**src/rtl/fifo_wr_arbiter.sv**
```systemverilog
`timescale 1ns/1ps
// -----------------------------------------------------------------------------
// fifo_wr_arbiter
//
// Round-robin arbiter sharing the single write port of a synchronous FIFO
// between G_N_REQ requesters. Each requester offers packets on a
// valid/ready/last handshake. A grant is locked to one requester for a whole
// packet, or until G_MAX_BURST beats have been written (0 = no cap), after
// which the requester has to re-arbitrate. Writes are gated by the FIFO full
// flag, so the FIFO never sees a write while full.
//
// Parameters
//   G_N_REQ      number of requesters (2..16)
//   G_WIDTH      data width per beat
//   G_MAX_BURST  max beats per grant before a forced release; 0 = unlimited
//
// Ports
//   i_clk        clock
//   i_rst_n      asynchronous active-low reset
//   i_req_valid  per-requester beat valid
//   i_req_last   per-requester end-of-packet, qualified by valid
//   i_req_data   requester k on bits [k*G_WIDTH +: G_WIDTH]
//   o_req_ready  per-requester beat accepted this cycle
//   o_fifo_wr    FIFO write enable
//   o_fifo_data  FIFO write data (granted requester's data while locked)
//   i_fifo_full  FIFO full flag
//   o_grant      registered one-hot grant, all-zero while idle
//   o_busy       high while a grant is locked
// -----------------------------------------------------------------------------
module fifo_wr_arbiter #(
   parameter int G_N_REQ     = 4,
   parameter int G_WIDTH     = 8,
   parameter int G_MAX_BURST = 16
) (
   input  logic                         i_clk,
   input  logic                         i_rst_n,
   input  logic [G_N_REQ-1:0]           i_req_valid,
   input  logic [G_N_REQ-1:0]           i_req_last,
   input  logic [G_N_REQ*G_WIDTH-1:0]   i_req_data,
   output logic [G_N_REQ-1:0]           o_req_ready,
   output logic                         o_fifo_wr,
   output logic [G_WIDTH-1:0]           o_fifo_data,
   input  logic                         i_fifo_full,
   output logic [G_N_REQ-1:0]           o_grant,
   output logic                         o_busy
);

   localparam int IDX_W     = $clog2(G_N_REQ);
   localparam int CNT_W_RAW = $clog2(G_MAX_BURST + 1);
   localparam int CNT_W     = (CNT_W_RAW < 1) ? 1 : CNT_W_RAW;

   typedef enum logic {
      ST_IDLE = 1'b0,
      ST_LOCK = 1'b1
   } state_t;

   // Registered state
   state_t             state;
   logic [G_N_REQ-1:0] grant;
   logic [IDX_W-1:0]   grant_idx;
   logic [CNT_W-1:0]   beat_cnt;
   logic [IDX_W-1:0]   rr_last;

   // Next-state values
   state_t             state_nxt;
   logic [G_N_REQ-1:0] grant_nxt;
   logic [IDX_W-1:0]   grant_idx_nxt;
   logic [CNT_W-1:0]   beat_cnt_nxt;
   logic [IDX_W-1:0]   rr_last_nxt;

   // Per-requester data as an array so the granted lane can be indexed.
   logic [G_WIDTH-1:0] req_data_arr [G_N_REQ];

   for (genvar k = 0; k < G_N_REQ; k++) begin : g_unpack
      assign req_data_arr[k] = i_req_data[k*G_WIDTH +: G_WIDTH];
   end

   // -------------------------------------------------------------------------
   // Round-robin pick: first valid index scanning rr_last+1, rr_last+2, ...
   // modulo G_N_REQ. The requester served last is therefore checked last.
   // -------------------------------------------------------------------------
   logic             pick_found;
   logic [IDX_W-1:0] pick_idx;

   always_comb begin : rr_pick
      int               cand;
      logic [IDX_W-1:0] cand_idx;
      // NOTE: every variable written in a combinational block gets a default
      // before any branch; a path that leaves one unassigned infers a latch.
      pick_found = 1'b0;
      pick_idx   = '0;
      cand       = 0;
      cand_idx   = '0;
      for (int k = 1; k <= G_N_REQ; k++) begin
         cand     = (int'(rr_last) + k) % G_N_REQ;
         cand_idx = IDX_W'(cand);
         if (!pick_found && i_req_valid[cand_idx]) begin
            pick_found = 1'b1;
            pick_idx   = cand_idx;
         end
      end
   end

   // -------------------------------------------------------------------------
   // Beat transfer and release conditions for the locked requester.
   // -------------------------------------------------------------------------
   logic gnt_valid;
   logic gnt_last;
   logic xfer;
   logic cap_hit;
   logic pkt_done;

   assign gnt_valid = i_req_valid[grant_idx];
   assign gnt_last  = i_req_last[grant_idx];

   // The full flag is used combinationally, so a write can never land on a
   // full FIFO regardless of when it fills.
   assign xfer = (state == ST_LOCK) && gnt_valid && !i_fifo_full;

   // beat_cnt counts beats already written in this grant, so the beat being
   // written now is the last one allowed when beat_cnt == G_MAX_BURST-1.
   if (G_MAX_BURST == 0) begin : g_no_cap
      assign cap_hit = 1'b0;
   end else begin : g_cap
      assign cap_hit = (beat_cnt == CNT_W'(G_MAX_BURST - 1));
   end

   // last and the cap coinciding on the same beat is still a single release.
   assign pkt_done = xfer && (gnt_last || cap_hit);

   // -------------------------------------------------------------------------
   // Next-state logic
   // -------------------------------------------------------------------------
   always_comb begin : fsm_next
      state_nxt     = state;
      grant_nxt     = grant;
      grant_idx_nxt = grant_idx;
      beat_cnt_nxt  = beat_cnt;
      rr_last_nxt   = rr_last;

      case (state)
         ST_IDLE: begin
            if (pick_found) begin
               state_nxt     = ST_LOCK;
               grant_idx_nxt = pick_idx;
               grant_nxt     = G_N_REQ'(1) << pick_idx;
               beat_cnt_nxt  = '0;
            end
         end

         ST_LOCK: begin
            // A granted requester dropping valid simply stalls; the grant is
            // held so its packet stays contiguous in the FIFO.
            if (xfer) begin
               beat_cnt_nxt = beat_cnt + 1'b1;
            end
            if (pkt_done) begin
               state_nxt   = ST_IDLE;
               grant_nxt   = '0;
               rr_last_nxt = grant_idx;
            end
         end

         default: begin
            state_nxt = ST_IDLE;
            grant_nxt = '0;
         end
      endcase
   end

   // -------------------------------------------------------------------------
   // State register
   // -------------------------------------------------------------------------
   // NOTE: sequential state uses non-blocking assignments so every register
   // samples the pre-edge values, independent of statement order.
   always_ff @(posedge i_clk or negedge i_rst_n) begin
      if (!i_rst_n) begin
         state     <= ST_IDLE;
         grant     <= '0;
         grant_idx <= '0;
         beat_cnt  <= '0;
         rr_last   <= IDX_W'(G_N_REQ - 1);
      end else begin
         state     <= state_nxt;
         grant     <= grant_nxt;
         grant_idx <= grant_idx_nxt;
         beat_cnt  <= beat_cnt_nxt;
         rr_last   <= rr_last_nxt;
      end
   end

   // -------------------------------------------------------------------------
   // Outputs
   // -------------------------------------------------------------------------
   assign o_fifo_wr   = xfer;
   assign o_req_ready = xfer ? grant : '0;
   assign o_fifo_data = (state == ST_LOCK) ? req_data_arr[grant_idx] : '0;
   assign o_grant     = grant;
   assign o_busy      = (state == ST_LOCK);

   // -------------------------------------------------------------------------
   // Assertions
   // -------------------------------------------------------------------------
   a_grant_onehot0 : assert property (@(posedge i_clk) disable iff (!i_rst_n)
      $onehot0(o_grant));

   a_no_wr_when_full : assert property (@(posedge i_clk) disable iff (!i_rst_n)
      o_fifo_wr |-> !i_fifo_full);

   a_ready_onehot0 : assert property (@(posedge i_clk) disable iff (!i_rst_n)
      $onehot0(o_req_ready));

   a_busy_matches_grant : assert property (@(posedge i_clk) disable iff (!i_rst_n)
      o_busy == (|o_grant));

endmodule

```
**config.mk**
```make
export PLATFORM = asap7
export DESIGN_NAME = fifo_wr_arbiter
export DESIGN_NICKNAME = d
export VERILOG_FILES = /design/src/rtl/fifo_wr_arbiter.sv
export SDC_FILE = /design/constraint.sdc
export NUM_CORES = 1
export LEC_CHECK = 0
export BUFFER_PORTS_ARGS = -buffer_cell BUFx2_ASAP7_75t_R
export CELL_PAD_IN_SITES_DETAIL_PLACEMENT = 0
export CELL_PAD_IN_SITES_GLOBAL_PLACEMENT = 2
export CORE_ASPECT_RATIO = 1.2
export CORE_MARGIN = 2
export CORE_UTILIZATION = 31
export CORNER = BC
export CTS_BUF_LIST = BUFx8_ASAP7_75t_R
export CTS_CLUSTER_SIZE = 25
export DETAILED_ROUTE_END_ITERATION = 6
export PLACE_DENSITY_LB_ADDON = 0.05
export SYNTH_ARGS = -nofsm -noshare
export SYNTH_HDL_FRONTEND = slang
export SYNTH_SLANG_ARGS = --single-unit
```
**constraint.sdc**
```tcl
# times in ps, capacitances in fF
create_clock -name i_clk -period 550 [get_ports i_clk]
set_clock_uncertainty 10 [all_clocks]
set_input_delay 27.5 -clock i_clk [delete_from_list [all_inputs] [get_ports i_clk]]
set_output_delay 27.5 -clock i_clk [all_outputs]
set_load 2 [all_outputs]
```
# [Yosys cells after proc, flatten, opt, wreduce, memory -nomap -nowiden]
# Cells that the tools add are included.
[op_classes] addsub=5 magnitude_cmp=6 n_eq_ne=4 shift=1 muxes=34 n_bitwise=2 n_reduce_logical=15
[op_table] op="$mux 8" count=3
[op_table] op="$bmux 8 s2" count=1
[op_table] op="$lt 2x3->1 const B" count=5
[op_table] op="$bmux 1 s2" count=6
[op_table] op="$mux 1" count=12
[op_table] op="$mux 4" count=3
[op_table] op="$mux 5" count=2
[op_table] op="$pmux 5 s2" count=1
[op_table] op="$mux 2" count=4
[op_table] op="$pmux 4 s2" count=1
[op_table] op="$reduce_and 2->1" count=4
[op_table] op="$logic_and 1x1->1" count=6
[op_table] op="$add 5x1->5 const B" count=1
[op_table] op="$eq 5x4->1 const B" count=1
[op_table] op="$add 2x1->2 const B" count=2
[op_table] op="$add 2x2->2 const B" count=2
[op_table] op="$logic_not 1->1" count=4
[op_table] op="$ne 2x1->1 const B" count=2
[op_table] op="$shl 1x2->4 const A" count=1
[op_table] op="$ge 3x3->1 const B" count=1
[op_table] op="$not 2->3" count=1
[op_table] op="$ne 2x2->1 const B" count=1
[op_table] op="$pmux 1 s2" count=1
[op_table] op="$logic_or 1x1->1" count=1
[op_table] op="$not 1->1" count=1
[word_totals] ff_bits=14 inputBits=43 output_inout_bits=18 wordCells=72

# [Depth between registers and ports, before layout]
[logic_depth] depth_word=16 ltp_mapped=7

# [Worst setup path after synthesis]
# Ideal clock, no wire load.
[synth_timing] path_type="register -> output" from="register grant_idx[0]" to="output port o_fifo_data[5]" t_arrival_ps=170.1 required_ps=512.5 slack_ps=342.4 stages_incl_launch_ff=7 path_buffers=2 path_cell_list="DFFASRHQNx1 -> BUFx3 -> BUFx2 -> AND2x2 -> AO21x1 -> OR2x2 -> OA211x2"
[synth_between] elab_chain_len=5
[synth_rtl] element="start: declaration" line="60" text="logic [IDX_W-1:0] grant_idx;"
[synth_rtl] element="start signal: assignment" line="186" text="grant_idx <= grant_idx_nxt;"
[synth_rtl] element="$not 2->3 (implied by the code)" line="197" text="assign o_fifo_data = (state == ST_LOCK) ? req_data_arr[grant_idx] : '0;"
[synth_rtl] element="$bmux 8 s2" line="197"
[synth_rtl] element="$mux 8 (implied by the code) (2 in series)" line="197"
[synth_rtl] element="$mux 8" line="197"
[synth_rtl] element="end: declaration" line="42" text="output logic [G_WIDTH-1:0] o_fifo_data,"
# No other way between the ends. The select of a mux whose other input is x is not followed.

# [Worst setup path after layout]
[layout_timing] from="register grant_idx[0]" to="output port o_fifo_wr"
[layout_between] elab_chain_len=4
[layout_rtl] element="$bmux 1 s2" line="113" text="assign gnt_valid = i_req_valid[grant_idx];"
[layout_rtl] element="$mux 1 (implied by the code)" line="113"
[layout_rtl] element="$logic_and 1x1->1 (2 in series)" line="118" text="assign xfer = (state == ST_LOCK) && gnt_valid && !i_fifo_full;"
[layout_rtl] element="end: declaration" line="41" text="output logic o_fifo_wr,"
# No other way between the ends. The select of a mux whose other input is x is not followed.

==> summary.md <==
| Metric | Value |
|---|---|
| Via count | 1599 |
| Relative max-transition margin | about three fifths |
| Fmax | ~2.9 GHz |
| Worst Path Arrival | 302 ps |
| Min cycle time layout | roughly 340 ps |
| Leading area contributor after synthesis | DFFASRHQNx1 |
| Initial Util | between 30% and 40% |
| Required @ worst endpoint | ~500 ps |
| Core area | ~55 um2 |
| Status | finished, final reports clean |
| DR vias/cell | approximately 5.8 |
| Final HPWL DP | roughly 430 um |
| Synth Instances | between 100 and 150 |
| Sequential fraction of the synthesis area | around 30% |
| Critical path endpoint category | output port |
| Total CTS buffers | 3 |
| Mean Syn Cell Area | 0.118 um2 |
| Iter 0 DRT Violations | 62 |
| Share of cells above drive strength 1 | between 50% and 60% |
| Routed wire per std cell | approximately 1.8 um |
| # rows | 30 |
| Cells resized by post-CTS repair | 0 |
| Total routed wirelength | 506 um |
| Tcrit/Tclk final | around 62% |
| Die Ht | 12.3 um |
| Worst Hold Slack | between 0.15 and 0.2 ps |
| Area of the mapped netlist | roughly 18 um2 |
| Synthesized flop and latch total | 14 |
| Pleak | about 13 nW |
| Final hold vios | 0 |
| Wire length on M4 | about 76 um |
| Power density over the cells | 14700 mW/mm2 |
| Unique cell type count in the Yosys netlist | 25 |
| VDD IR max | roughly 1.8 mV |
| Final #Nets | 262 |
| CTS max path bufs | 2 |
| Vias in the first global route | 1606 |
| Worst slew pin tran | between 100 and 150 ps |
| Area growth, synth to finish | 37.7% |
| Pins over their slew limit | 0 |
| CTS root buf | BUFx8 |
| H-Tree Level Count | 1 |
| Main area contributors after synthesis | DFFASRHQNx1 30%, AO21x1 11%, AND2x2 8.9% |
| Register Area | between 5 and 6 um2 |
| Setup_tns | 0 ps |
| Global-route wire length before repair | between 800 and 900 um |
| Post-route ant nets | 0 |
| IO Pins | about 60 |
| Final setup violation count | 0 |
| TritonCTS clock tree | done |
| Crit path kind | reg -> out |
| Post-synth top area share | a little under a third |
| Pin count of the biggest net entering global routing | 24 |
| Clock Latency Late Sink | 33 ps |
| DR WL M3 | between 200 and 250 um |
| Maxcap violations | 0 |
| YS warnings | 1 |
| Die Wd | between 10 and 15 um |
| ANT cells | 0 |
| Max Fanout on Critical Path | 23 |
| Port-buffer cells | 60 |
| Worst Setup Start Kind | flop |
| GP Congestion | between 0.5 and 0.6 |
| CTS sink cnt | 14 |
| Post-route DRC | 0 |
| Multi-input logic area | about 11 um2 |
| Pre-Repair DR Iteration Count | 2 |
| Fill cells | 320 |
| Die area | roughly 130 um2 |
| WL M2 | around 180 um |
| RSZ-0062 raised after global routing | false |
| Hold crit path type | in -> async |
| Clock transition at the registers of the reported paths | roughly 9.7 ps |
| Grt ovf | 0 |
| Gr usage total | about 4.6% |
[placed cells by master, fill, tap and decap left out]
master       count
AND3x1           5
NOR2x1           6
AO221x1          2
TIEHIx1         14
INVx1           17
AOI21x1          1
OR3x1            3
OR2x2           11
BUFx8            4
OR2x6            1
AO32x1           5
NAND2x1          4
OA21x2           6
AOI22x1          2
BUFx2           61
AND2x2          18
OAI22x1          1
OAI21x1          5
INVx2            1
OA211x2         12
AO21x1          23
DFFASRHQNx1     14
AO31x2           1
OR4x1            1
[through the flow]
stage	worst slack (ps)	instance area (um2)	power (mW)	std cells	utilization (%)
global route	192	24.3	0.372	278	44.0
finish	211	24.3	0.357	278	44.0
global placement	255	23.5	0.311	273	42.6
floorplan	342	18.2	0.270	162	-
detailed placement	249	23.5	0.313	273	42.6
CTS	213	24.3	0.360	278	44.0
[state kept, by name, indices dropped and copies added (netlist names)]
signal and count:
rr_last 2, grant_idx 2, o_grant 4, beat_cnt 5, o_busy 1
[power breakdown]
part | total [mW] | switching, mW | internal [mW]
Sequential | 0.0871 | 0.0283 | 0.0588
Clock | 0.0461 | 0.0134 | 0.0328
Combinational | 0.223 | 0.102 | 0.121
Total | 0.357 | 0.143 | 0.213
[final cells by class]
| class | count | area share, % |
|---|---|---|
| Clock buffer | 4 | 2.88 |
| Inverter | 18 | 3.30 |
| Multi-Input combinational cell | 107 | 43.9 |
| Sequential cell | 14 | 21.9 |
| Tap cell | 60 | 7.21 |
| Tie cell | 14 | 2.52 |
| Timing Repair Buffer | 61 | 18.3 |
[worst max-delay path: stages (launching register included)]
cell and delay (ps):
DFFASRHQNx1 87, INVx2 45, AO21x1 29, AOI22x1 57, INVx1 19, BUFx2 21
[per-layer routing]
| layer | part of all wire (%) | track usage [%] | up-vias |
|---|---|---|---|
| M3 | 44 | 8.56 | 102 |
| M5 | 4.5 | 1.91 | 0 |
| M4 | 15 | 3.81 | 24 |
| M7 | 0 | 0 | - |
| M2 | 36 | 8.50 | 833 |
| M6 | 0 | 0 | 0 |
| M1 | - | - | 640 |
[worst paths after layout]
kind | start | end | slack (ps) | depth (start not counted)
min | i_rst_n | o_grant[0]$_DFFE_PN0P_ | 0.2 | 2
max | grant_idx[0]$_DFFE_PN0P_ | o_fifo_wr | 211 | 5
max in group asynchronous | i_rst_n | rr_last[0]$_DFFE_PN1P_ | 503 | 2
min in group i_clk | beat_cnt[4]$_DFFE_PN0P_ | beat_cnt[4]$_DFFE_PN0P_ | 29 | 1
max reg2reg | grant_idx[0]$_DFFE_PN0P_ | o_grant[0]$_DFFE_PN0P_ | 245 | 5
min reg2reg | beat_cnt[4]$_DFFE_PN0P_ | beat_cnt[4]$_DFFE_PN0P_ | 29 | 1
[logic make-up (layout without fill, tap and decap cells)]
kind of cell / after synthesis / in the layout / share of synthesized area (%)
other: 1 / 14 / 0.248
buffers and inverters: 27 / 83 / 9.18
DFF: 14 / 14 / 30.1
and+or+nand+nor: 49 / 49 / 24.9
AOI/OAI and AO/OA: 58 / 58 / 35.6
[Yosys cell counts]
| cell | instances |
|---|---|
| AND2x2 | 18 |
| AND3x1 | 5 |
| AO21x1 | 23 |
| AO221x1 | 2 |
| AO31x2 | 1 |
| AO32x1 | 5 |
| AOI21x1 | 1 |
| AOI22x1 | 2 |
| BUFx2 | 6 |
| BUFx3 | 1 |
| BUFx6f | 2 |
| DFFASRHQNx1 | 14 |
| INVx1 | 17 |
| INVx2 | 1 |
| NAND2x1 | 4 |
| NOR2x1 | 6 |
| OA211x2 | 12 |
| OA21x2 | 6 |
| OAI21x1 | 5 |
| OAI22x1 | 1 |
| OR2x2 | 11 |
| OR2x6 | 1 |
| OR3x1 | 3 |
| OR4x1 | 1 |
| TIEHIx1 | 1 |
[timing repair]
action	4_1_cts	5_1_grt
hold endpoints to repair	14	0
hold buffers	1	0
setup buffers	0	0
Power figures use the tool's default switching activity.
